==> src/rtl/doodle_physics.sv <==
// doodle_physics: per-frame vertical motion engine for the doodle.
// Integrates a Q.4 velocity with gravity on every frame_tick. A landing
// reported by the collision observer launches a jump. Position is clamped
// at the top of the screen, and the doodle dies at the bottom edge.
// Ports: clk, rst (async, active high), start, frame_tick,
//   doodle_collision, ground_y[9:0] -> doodle_y[9:0],
//   doodle_fall_direction, velocity[11:0] (signed Q.4), bounce, dead,
//   scroll_px[9:0].
// Option: define DOODLE_SCROLL_EN to hold the doodle at SCROLL_LINE while it
//   rises. The excess rise is reported as scroll_px. When the macro is not
//   defined, scroll_px is always 0.
module doodle_physics #(
   parameter int FRAC_BITS   = 4,
   parameter int GRAVITY     = 6,
   parameter int JUMP_VEL    = 224,
   parameter int MAX_FALL    = 256,
   parameter int DOODLE_H    = 80,
   parameter int INIT_Y      = 687,
   parameter int SCREEN_H    = 768,
   parameter int SCROLL_LINE = 420
) (
   input  logic               clk,
   input  logic               rst,
   input  logic               start,
   input  logic               frame_tick,
   input  logic               doodle_collision,
   input  logic [9:0]         ground_y,
   output logic [9:0]         doodle_y,
   output logic               doodle_fall_direction,
   output logic signed [11:0] velocity,
   output logic               bounce,
   output logic               dead,
   output logic [9:0]         scroll_px
);

   typedef enum logic [1:0] {
      S_IDLE, S_RISING, S_FALLING, S_DEAD
   } state_t;

   localparam logic signed [16:0] INIT_P   = 17'(INIT_Y << FRAC_BITS);
   localparam logic signed [16:0] DEAD_P   = 17'((SCREEN_H - 1) << FRAC_BITS);
   localparam logic signed [16:0] SCREEN_P = 17'(SCREEN_H << FRAC_BITS);
   localparam logic signed [12:0] GRAV     = 13'(GRAVITY);
   localparam logic signed [12:0] MAXF     = 13'(MAX_FALL);
   localparam logic signed [11:0] JUMP     = 12'(-JUMP_VEL);
   localparam logic [9:0]         H_SPR    = 10'(DOODLE_H);
`ifdef DOODLE_SCROLL_EN
   localparam logic signed [16:0] SCROLL_I = 17'(SCROLL_LINE);
   localparam logic signed [16:0] SCROLL_P = 17'(SCROLL_LINE << FRAC_BITS);
`endif

   state_t             state_q, state_d;
   logic signed [15:0] pos_q, pos_d;
   logic signed [11:0] vel_q, vel_d;
   logic               coll_q, coll_d;
   logic               bounce_q, bounce_d;
   logic [9:0]         scroll_q, scroll_d;

   logic signed [16:0] pos_n;
   logic signed [12:0] vel_s;
   logic signed [11:0] vel_n;
   logic [9:0]         land_y;
   logic               active;
`ifdef DOODLE_SCROLL_EN
   logic signed [16:0] pos_int;
   logic signed [16:0] scroll_diff;
`endif

   always_ff @(posedge clk or posedge rst) begin
      if (rst) begin
         state_q  <= S_IDLE;
         pos_q    <= INIT_P[15:0];
         vel_q    <= '0;
         coll_q   <= 1'b0;
         bounce_q <= 1'b0;
         scroll_q <= '0;
      end else begin
         state_q  <= state_d;
         pos_q    <= pos_d;
         vel_q    <= vel_d;
         coll_q   <= coll_d;
         bounce_q <= bounce_d;
         scroll_q <= scroll_d;
      end
   end

   always_comb begin
      // 17-bit sums keep the full range visible to the clamps.
      pos_n = $signed({pos_q[15], pos_q})
            + $signed({{5{vel_q[11]}}, vel_q});
      vel_s = $signed({vel_q[11], vel_q}) + GRAV;
      vel_n = (vel_s > MAXF) ? MAXF[11:0] : vel_s[11:0];
      land_y = (ground_y > H_SPR) ? ground_y - H_SPR : '0;
      active = (state_q == S_RISING) || (state_q == S_FALLING);
`ifdef DOODLE_SCROLL_EN
      pos_int     = pos_n >>> FRAC_BITS;
      scroll_diff = SCROLL_I - pos_int;
`endif

      state_d  = state_q;
      pos_d    = pos_q;
      vel_d    = vel_q;
      bounce_d = 1'b0;
      scroll_d = '0;

      // The landing latch holds until the next tick consumes it.
      coll_d = coll_q;
      if (start || frame_tick)
         coll_d = 1'b0;
      else if (doodle_collision && state_q == S_FALLING)
         coll_d = 1'b1;

      if (start && !active) begin
         state_d = S_FALLING;
         pos_d   = INIT_P[15:0];
         vel_d   = '0;
      end else if (frame_tick && active) begin
         if (state_q == S_FALLING && (coll_q || doodle_collision)) begin
            state_d  = S_RISING;
            pos_d    = 16'({6'b0, land_y} << FRAC_BITS);
            vel_d    = JUMP;
            bounce_d = 1'b1;
         end else if (pos_n >= SCREEN_P) begin
            state_d = S_DEAD;
            pos_d   = DEAD_P[15:0];
            vel_d   = '0;
         end
`ifdef DOODLE_SCROLL_EN
         else if (state_q == S_RISING && pos_int < SCROLL_I) begin
            state_d  = vel_n[11] ? S_RISING : S_FALLING;
            pos_d    = SCROLL_P[15:0];
            vel_d    = vel_n;
            scroll_d = scroll_diff[9:0];
         end
`endif
         else if (pos_n[16]) begin
            state_d = S_FALLING;
            pos_d   = '0;
            vel_d   = '0;
         end else begin
            state_d = vel_n[11] ? S_RISING : S_FALLING;
            pos_d   = pos_n[15:0];
            vel_d   = vel_n;
         end
      end
   end

   always_comb begin
      doodle_fall_direction = (state_q == S_FALLING) && !vel_q[11];
      dead                  = (state_q == S_DEAD);
   end

   assign doodle_y  = pos_q[FRAC_BITS +: 10];
   assign velocity  = vel_q;
   assign bounce    = bounce_q;
   assign scroll_px = scroll_q;

endmodule

==> config.mk <==
export PLATFORM = ihp-sg13g2
export DESIGN_NAME = doodle_physics
export DESIGN_NICKNAME = d
export VERILOG_FILES = /design/src/rtl/doodle_physics.sv
export SDC_FILE = /design/constraint.sdc
export NUM_CORES = 1
export LEC_CHECK = 0
export ABC_CLOCK_PERIOD_IN_PS = 5500
export BUFFER_PORTS_ARGS = -buffer_cell sg13g2_buf_2
export CORE_MARGIN = 20
export CORE_UTILIZATION = 60
export CTS_CLUSTER_DIAMETER = 120
export DETAILED_ROUTE_END_ITERATION = 16
export GPL_TIMING_DRIVEN = 0
export PLACE_DENSITY = 0.82
export SETUP_SLACK_MARGIN = 0.1
export SLEW_MARGIN = 20
export SYNTH_ARGS = -nofsm -noshare
export SYNTH_HDL_FRONTEND = slang
export SYNTH_SLANG_ARGS = --single-unit
==> constraint.sdc <==
create_clock -name clk -period 5.5 [get_ports clk]
set_input_delay 0.55 -clock clk [delete_from_list [all_inputs] [get_ports clk]]
set_output_delay 0.55 -clock clk [all_outputs]
set_load 0.05 [all_outputs]
==> flow_summary.ini, run 1 <==
[timing]
worst_slew_margin_rel_pct = 85.4
min_period_ns = 2.36
fin_setup_tns_ns = 0
finalMaxSlewViolations = 0
final_hold_viol_count = 0
timing.final.ws_setup_ns = 3.14
fmaxAchievable_mhz = 424
final_layout_worst_hold_slack_ns = 0.293
rsz0062_at_grt = false
finalSetupViolCount = 0
max_fanout_violation_count = 0
max_slew.worst_pin.slew_ns = 0.367
final.period_utilization_pct = 42.9
timing.clock.skew_ns = 0.00856

[min_path]
hold-path-endpoint = coll_q
hold_class = reg -> reg
holdPathStages = 2
min_from = coll_q

[synthesis]
synth.yosys.warnings = 1
synth.yosys.seq_area_share_pct = 31.3
syn_area_sq_um = 4380
postSynth.topFlopCell = dfrbpq_1
postSynthRegisterBits = 28
synth_largest_area_cell = dfrbpq_1
syn_area_per_cell_sq_um = 12.3
synth.lib_cells_used.distinct = 28
synth_largest_type_area_fraction_pct = 31.3
synthesis.instances = 355
synth.cells.most_frequent = nand2_1 (36), buf_1 (33), nor2_1 (31)
most_common_cell_in_the_synthesized_netlist = nand2_1
synth.top_cells.by_area = dfrbpq_1 (31%), nand2_1 (6.0%), buf_1 (5.5%)

[critical_path]
crit_path_start = velocity[4]
crit_path_frequent_cell = a221oi_1
cp.buffers_inverters = 4
critical_path_cell_count = 13
rr_worst_depth = 13
worstPathArrival_ns = 2.45
timing.critical_path.from_type = register
critical_path.max_fanout = 8
critical_path.slowest_cell = a221oi_1
critical_path.endpoint_type = register
crit_path_cell_trace = buf_4 > buf_1 > nand2_1 > a221oi_1 > or3_1 > a21o_1 > a221oi_1 > nor2_1 > a221oi_1 > buf_2 > buf_1 > a221oi_1 > a21o_1
worst_ep_required_time_ns = 5.59
critical_path.max_stage_delay_ns = 0.33
critical_path.reg2reg.endpoint = state_q[1]
crit_type = reg -> reg
rr_startpoint = velocity[4]
path_delay_family = compound AO/OA/AOI/OAI gates
rrSetupSlack_ns = 3.14

[routing]
drtPass1Iterations = 4
total_vias_in_the_final_route = 2729
post_drt_via_cell_ratio = 6.39
ant_nets = 0
wl_per_cell_um = 23.8
remaining_drc_errors = 0
detail_route.iter0.violations = 216
drt-total-wl_um = 10200

[grt]
grt_pass1_wl_um = 15900
maximum_number_of_pins_on_one_net_before_global_route_repair = 9
initial_antenna_violation_count = 0
grtUsageTotal_pct = 8.83
grt_pass1_vias = 2617
grt.overflow.total = 0

[flow_run]
cap_violations = 0

[die]
floorplan.die_area_sq_um = 15700
pin_count = 50
die_w_um = 125
rows = 21
tapCellCount = 0
core-area_sq_um = 6740
start_util_pct = 64.9
dieHeight_um = 125

[placed_design]
port-buffer-count = 38
hpwlAfterDp_um = 8050
dpl-instance-area_sq_um = 4930
placed_cells = 422
pre_cts_slack_ns = 3.22
place_congestion = 0.532

[cts]
cts.repair.resized = 0
cts.sinks = 28
cts_buffers = 5
cts-htree-levels = 2
clock_tree_from_tritoncts = built
cts.path.max_buffers = 2
worst_skew_pair.late_latency_ns = 0.20
postCtsSetupBuffers = 0
clk_transition_reported_paths_ns = 0.05
ctsHoldBuffers = 0
buffer_type_at_the_clock_tree_root = buf_4

[finish]
area_growth_syn_to_layout_pct = 14.3
n_fill_cell = 346
register_area_sq_um = 1370
final_design_area_no_fill_sq_um = 5010
number_of_antenna_diodes = 0
multiInputGateArea_sq_um = 2590
drive_above_1_share_pct = 10.8
num-nets-final = 444
non_filler_instance_count_after_layout = 427

[pwr]
vdd_drop_max_mv = 2.08
leakage_nw = 129
ratio_of_total_power_to_cell_area_nw_per_um2 = 238

[run_status]
outcome = finished clean
-- worst max-delay path by stage --
stage,end,slack [ns]
final,state_q[1],3.14
after global routing,state_q[1],2.98
after CTS,state_q[1],3.19
after detailed placement,state_q[1],3.22
after global placement,velocity[3],3.39
after floorplan,velocity[3],3.59
-- state kept, by name, summed over array words and instances, names as in the netlist --
name and cells:
state_q 2, bounce 1, pos_q 13, velocity 11
coll_q 1
-- stage by stage --
stage / power [mW] / utilization (%)
4_1_cts: 1.18 / 74.2
3_5_place_dp: 1.10 / 73.2
5_1_grt: 1.26 / 74.2
2_1_floorplan: 0.914 / -
3_3_place_gp: 1.06 / 71.1
6_report: 1.19 / 74.2
-- kinds of logic after synthesis --
group / synth area share, %
AOI/OAI and AO/OA: 18.8
xor gates and xnor gates: 6.63
buffers and inverters: 9.33
DFF: 31.3
muxes: 0.414
other: 0.166
and+or+nand+nor: 33.4
-- where the power goes --
group	total [mW]	switching (mW)	internal (mW)
Clock	0.0807	0.0468	0.0338
Sequential	0.415	0.0485	0.367
Combinational	0.697	0.442	0.254
Total	1.19	0.538	0.655
-- layer usage --
layer	track usage, %	wire [um]
Metal2	21.7	4910
Metal3	14.5	4630
Metal4	0	619
Metal5	0	0
-- cell usage in the layout, fill, tap and decap left out, types with 15 or more instances in the layout --
master / netlist / final
o21ai_1: 24 / 24
nor2_1: 31 / 31
dfrbpq_1: 28 / 28
buf_2: 1 / 39
inv_1: 24 / 24
and2_1: 15 / 15
nand2_1: 36 / 36
buf_1: 33 / 52
nor3_1: 17 / 17
a21oi_1: 23 / 23
-- worst reg2reg max path, delay by kind of cell (launching register included) --
family	cells	stage delay, ns
AND/OR/NAND/NOR	3	0.40
flip-flops	1	0.19
AO/OA/AOI/OAI	6	1.09
buffers and inverters	4	0.58
-- area by class of cell --
class / count / area share (%)
Sequential cell: 28 / 27.4
Tie cell: 11 / 1.59
Multi-Input combinational cell: 266 / 51.8
Timing Repair Buffer: 57 / 9.64
Buffer: 36 / 5.55
Clock buffer: 5 / 1.45
Inverter: 24 / 2.61
Power figures use the tool's default switching activity.
==> run 2, diff against run 1 <==
--- a/config.mk
+++ b/config.mk
@@ -5,14 +5,14 @@
 export SDC_FILE = /design/constraint.sdc
 export NUM_CORES = 1
 export LEC_CHECK = 0
-export ABC_CLOCK_PERIOD_IN_PS = 5500
+export ABC_CLOCK_PERIOD_IN_PS = 1940
 export BUFFER_PORTS_ARGS = -buffer_cell sg13g2_buf_2
 export CORE_MARGIN = 20
-export CORE_UTILIZATION = 60
+export CORE_UTILIZATION = 52
 export CTS_CLUSTER_DIAMETER = 120
 export DETAILED_ROUTE_END_ITERATION = 16
 export GPL_TIMING_DRIVEN = 0
-export PLACE_DENSITY = 0.82
+export PLACE_DENSITY = 0.75
 export SETUP_SLACK_MARGIN = 0.1
 export SLEW_MARGIN = 20
 export SYNTH_ARGS = -nofsm -noshare
==> constraint.sdc (replaced) <==
create_clock -name clk -period 1.94 [get_ports clk]
set_input_delay 0.194 -clock clk [delete_from_list [all_inputs] [get_ports clk]]
set_output_delay 0.194 -clock clk [all_outputs]
set_load 0.05 [all_outputs]
==> flow_summary.ini, run 2 (same netlist as run 1, synthesis figures left out) <==
[run_status]
outcome = finished, violations left
failed_checks = setup timing

[grt]
grtUsageTotal_pct = 8.38
maximum_number_of_pins_on_one_net_before_global_route_repair = 9
grt_pass1_vias = 2711
grt_pass1_wl_um = 16700
initial_antenna_violation_count = 0
grt.overflow.total = 0

[die]
core-area_sq_um = 7930
rows = 23
dieHeight_um = 132
die_w_um = 132
tapCellCount = 0
start_util_pct = 55.2
pin_count = 50
floorplan.die_area_sq_um = 17400

[routing]
ant_nets = 0
post_drt_via_cell_ratio = 6.25
total_vias_in_the_final_route = 2870
remaining_drc_errors = 0
drt-total-wl_um = 10900
wl_per_cell_um = 23.8
drtPass1Iterations = 4
detail_route.iter0.violations = 225

[cts]
cts-htree-levels = 2
cts.sinks = 28
cts.path.max_buffers = 2
clock_tree_from_tritoncts = built
buffer_type_at_the_clock_tree_root = buf_4
worst_skew_pair.late_latency_ns = 0.20
cts_buffers = 5
clk_transition_reported_paths_ns = 0.05

[finish]
n_fill_cell = 413
register_with_the_most_flip_flops = pos_q
most-common-layout-cells = buf_1 (69), buf_2 (44), nand2_1 (33)
utilization_of_the_core_after_routing_pct = 69.5
area_growth_syn_to_layout_pct = 25.9
number_of_antenna_diodes = 0
num-nets-final = 474
largest_register_ffs = 13
drive_above_1_share_pct = 16.8
mostFrequentLayoutCell = buf_1

[critical_path]
critical_path.max_fanout = 4
crit_type = reg -> reg
crit_path_start = velocity[1]
crit_path_frequent_cell = a221oi_1
critical_path.endpoint_type = register
critical_path.max_stage_delay_ns = 0.24
crit_path_cell_trace = buf_8 > a22oi_1 > a221oi_1 > or3_1 > a21o_1 > a221oi_1 > nor2_1 > a221oi_1 > buf_2 > buf_8 > nand3b_1 > buf_4 > o21ai_1
worst_ep_required_time_ns = 2.00
timing.critical_path.from_type = register
rr_startpoint = velocity[1]
worstPathArrival_ns = 2.10
critical_path.slowest_cell = a221oi_1

[timing]
final.period_utilization_pct = 105
rsz0062_at_grt = true
final_hold_viol_count = 0
max_slew.worst_pin.slew_ns = 0.313
worst_slew_margin_rel_pct = 87.5
timing.final.ws_setup_ns = -0.101
finalSetupViolCount = 12
fmaxAchievable_mhz = 490
timing.clock.skew_ns = 0.0113
finalMaxSlewViolations = 0
final_layout_worst_hold_slack_ns = 0.119
min_period_ns = 2.04
max_fanout_violation_count = 0

[placed_design]
port-buffer-count = 38
pre_cts_slack_ns = -0.479
hpwlAfterDp_um = 8150
place_congestion = 0.515

[pwr]
vdd_drop_max_mv = 7.07
leakage_nw = 182
fin_total_pwr_mw = 3.77
ratio_of_total_power_to_cell_area_nw_per_um2 = 685

[flow_run]
cap_violations = 0

[min_path]
min_from = start
hold_class = in -> reg
==> run 2: area by class of cell <==
type	count	area (sq um)	area share, %
Buffer	36	303	5.50
Clock buffer	7	87.1	1.58
Inverter	24	131	2.37
Multi-Input combinational cell	266	2650	48.0
Sequential cell	28	1380	25.1
Tie cell	11	79.8	1.45
Timing Repair Buffer	87	882	16.0
==> run 2: per-stage QoR <==
| stage | TNS, ns | cell area (sq um) | std cells |
|---|---|---|---|
| after global routing | -1.54 | 5510 | 459 |
| after global placement | -0.693 | 4800 | 403 |
| after CTS | 0 | 5310 | 447 |
| final | -0.574 | 5510 | 459 |
| after floorplan | 0 | 4460 | 365 |
| after detailed placement | -5.75 | 4940 | 422 |
==> run 2: repair_timing <==
| item | 4_1_cts | 5_1_grt |
|---|---|---|
| cloned | 0 | 0 |
| pin swaps | 16 | 21 |
| hold buffers | 0 | 0 |
| setup endpoints to repair | 25 | 26 |
| gates resized for setup | 25 | 15 |
| setup buffers | 18 | 12 |
==> run 2: worst paths after layout <==
check	slack [ns]	to	depth (start not counted)
setup / recovery	-0.10	velocity[4]	13
hold / removal	0.12	coll_q	2
setup reg to reg	-0.10	velocity[4]	13
hold reg to reg	0.29	coll_q	2
max in group asynchronous	1.12	velocity[4]	4
min in group asynchronous	0.44	state_q[1]	3
==> run 2: worst max-delay path: cells and delay by family, from the launching register on <==
kind	cells	cell delay [ns]
compound gates	6	0.91
buf+inv	4	0.40
flops	1	0.20
simple gates	3	0.38
==> run 2: where the power goes <==
part	total, mW	switching, mW	internal, mW
Sequential	1.18	0.135	1.04
Clock	0.241	0.133	0.107
Combinational	2.35	1.37	0.980
Total	3.77	1.64	2.13
==> run 2: per-layer routing <==
layer   share of wire [%]  routed length (um)  GRT usage [%]
Metal5               0.47                  51              0
Metal3                 46                4970           13.8
Metal4                6.9                 749          0.324
Metal2                 47                5140           20.3
==> run 3, diff against run 2 <==
--- a/config.mk
+++ b/config.mk
@@ -13,7 +13,7 @@
 export DETAILED_ROUTE_END_ITERATION = 16
 export GPL_TIMING_DRIVEN = 0
 export PLACE_DENSITY = 0.75
-export SETUP_SLACK_MARGIN = 0.1
+export SETUP_SLACK_MARGIN = 0.05
 export SLEW_MARGIN = 20
 export SYNTH_ARGS = -nofsm -noshare
 export SYNTH_HDL_FRONTEND = slang
==> flow_summary.ini, run 3 (same netlist as run 1, synthesis figures left out) <==
[finish]
number_of_antenna_diodes = 0
utilization_of_the_core_after_routing_pct = 69.2
register_with_the_most_flip_flops = pos_q
num-nets-final = 480
most-common-layout-cells = buf_1 (80), buf_2 (44), nand2_1 (32)
mostFrequentLayoutCell = buf_1
largest_register_ffs = 13
n_fill_cell = 419
drive_above_1_share_pct = 15.7
area_growth_syn_to_layout_pct = 25.2

[routing]
drtPass1Iterations = 4
wl_per_cell_um = 24.6
remaining_drc_errors = 0
drt-total-wl_um = 11400
detail_route.iter0.violations = 180
ant_nets = 0
post_drt_via_cell_ratio = 6.33
total_vias_in_the_final_route = 2948

[die]
pin_count = 50
die_w_um = 132
dieHeight_um = 132
tapCellCount = 0
core-area_sq_um = 7930
rows = 23
floorplan.die_area_sq_um = 17400
start_util_pct = 55.2

[timing]
worst_slew_margin_rel_pct = 86.4
timing.final.ws_setup_ns = -0.0464
max_slew.worst_pin.slew_ns = 0.341
fmaxAchievable_mhz = 503
finalMaxSlewViolations = 0
max_fanout_violation_count = 0
final_layout_worst_hold_slack_ns = 0.122
rsz0062_at_grt = true
finalSetupViolCount = 6
timing.clock.skew_ns = 0.00983
min_period_ns = 1.99
final.period_utilization_pct = 102
final_hold_viol_count = 0

[critical_path]
path_delay_family = buffers and inverters
crit_type = reg -> reg
critical_path.endpoint_type = register
worst_ep_required_time_ns = 2.00
cp.buffers_inverters = 6
timing.critical_path.from_type = register
critical_path.max_stage_delay_ns = 0.21
critical_path.max_fanout = 5
worstPathArrival_ns = 2.05
crit_path_cell_trace = buf_8 > buf_8 > nand2b_1 > a221oi_1 > buf_1 > nor3_2 > o21ai_1 > and4_1 > nor4_2 > a221oi_1 > buf_2 > buf_8 > nand3b_1 > buf_4 > o21ai_1
critical_path.slowest_cell = and4_1
crit_path_frequent_cell = buf_8

[cts]
cts_buffers = 5
ctsHoldBuffers = 0
cts-htree-levels = 2
worst_skew_pair.late_latency_ns = 0.20
cts.path.max_buffers = 2
buffer_type_at_the_clock_tree_root = buf_4
clk_transition_reported_paths_ns = 0.05
clock_tree_from_tritoncts = built
cts.sinks = 28

[pwr]
leakage_nw = 179
vdd_drop_max_mv = 7.18
ratio_of_total_power_to_cell_area_nw_per_um2 = 684

[flow_run]
cap_violations = 0

[min_path]
hold_class = in -> reg

[grt]
grt_pass1_vias = 2794
grt.overflow.total = 0
grtUsageTotal_pct = 9.05
grt_pass1_wl_um = 18000
maximum_number_of_pins_on_one_net_before_global_route_repair = 9
initial_antenna_violation_count = 0

[placed_design]
port-buffer-count = 38
hpwlAfterDp_um = 8450
place_congestion = 0.514

[run_status]
outcome = finished, violations left
failed_checks = setup timing
## run 3: cell types whose count changed in the layout (fill, tap and decap cells not counted), sizes merged
cell and change:
buf +7
## run 3: path summary, 6_finish.rpt
path	slack (ns)	startpoint	depth (start not counted)	end
min in group asynchronous	0.45	rst	3	state_q[0]
min reg2reg	0.29	coll_q	2	coll_q
min	0.12	start	2	coll_q
max in group asynchronous	1.10	rst	4	pos_q[5]
max	-0.05	velocity[3]	15	velocity[4]
max reg2reg	-0.05	velocity[3]	15	velocity[4]
## run 3: metrics by stage
step	instances	area (sq um)	TNS, ns	worst slack [ns]	total power, mW
6_report	466	5480	-0.154	-0.0464	3.75
5_1_grt	466	5480	-1.38	-0.120	3.97
4_1_cts	462	5440	-0.0705	-0.0347	3.66
3_5_place_dp	422	4940	-5.35	-0.486	3.15
3_3_place_gp	403	4800	-0.577	-0.145	3.04
2_1_floorplan	365	4450	0	0.0683	2.59
## run 3: per-layer routing
metal   vias up  track usage [%]  wire, um
Metal5        -                0         0
Metal4        0            0.378       938
Metal3      160             13.7      4890
Metal2     1351             23.5      5620
Metal1     1437                -         -
## run 3: what timing repair did
item | in CTS | in global routing
setup endpoints to repair | 25 | 26
gates resized for setup | 30 | 8
pin swaps | 23 | 22
setup buffers | 35 | 7
## run 3: area by class of cell
type	instances	area, sq um	area share (%)
Multi-Input combinational cell	266	2650	48.2
Sequential cell	28	1380	25.2
Timing Repair Buffer	93	853	15.6
Buffer	36	298	5.43
Inverter	24	131	2.38
Clock buffer	8	94.3	1.72
Tie cell	11	79.8	1.46
## run 3: power breakdown
part           internal (mW)  total (mW)  switching, mW
sequential              1.05        1.18          0.136
clock                  0.113       0.247          0.134
combinational          0.919        2.32           1.40
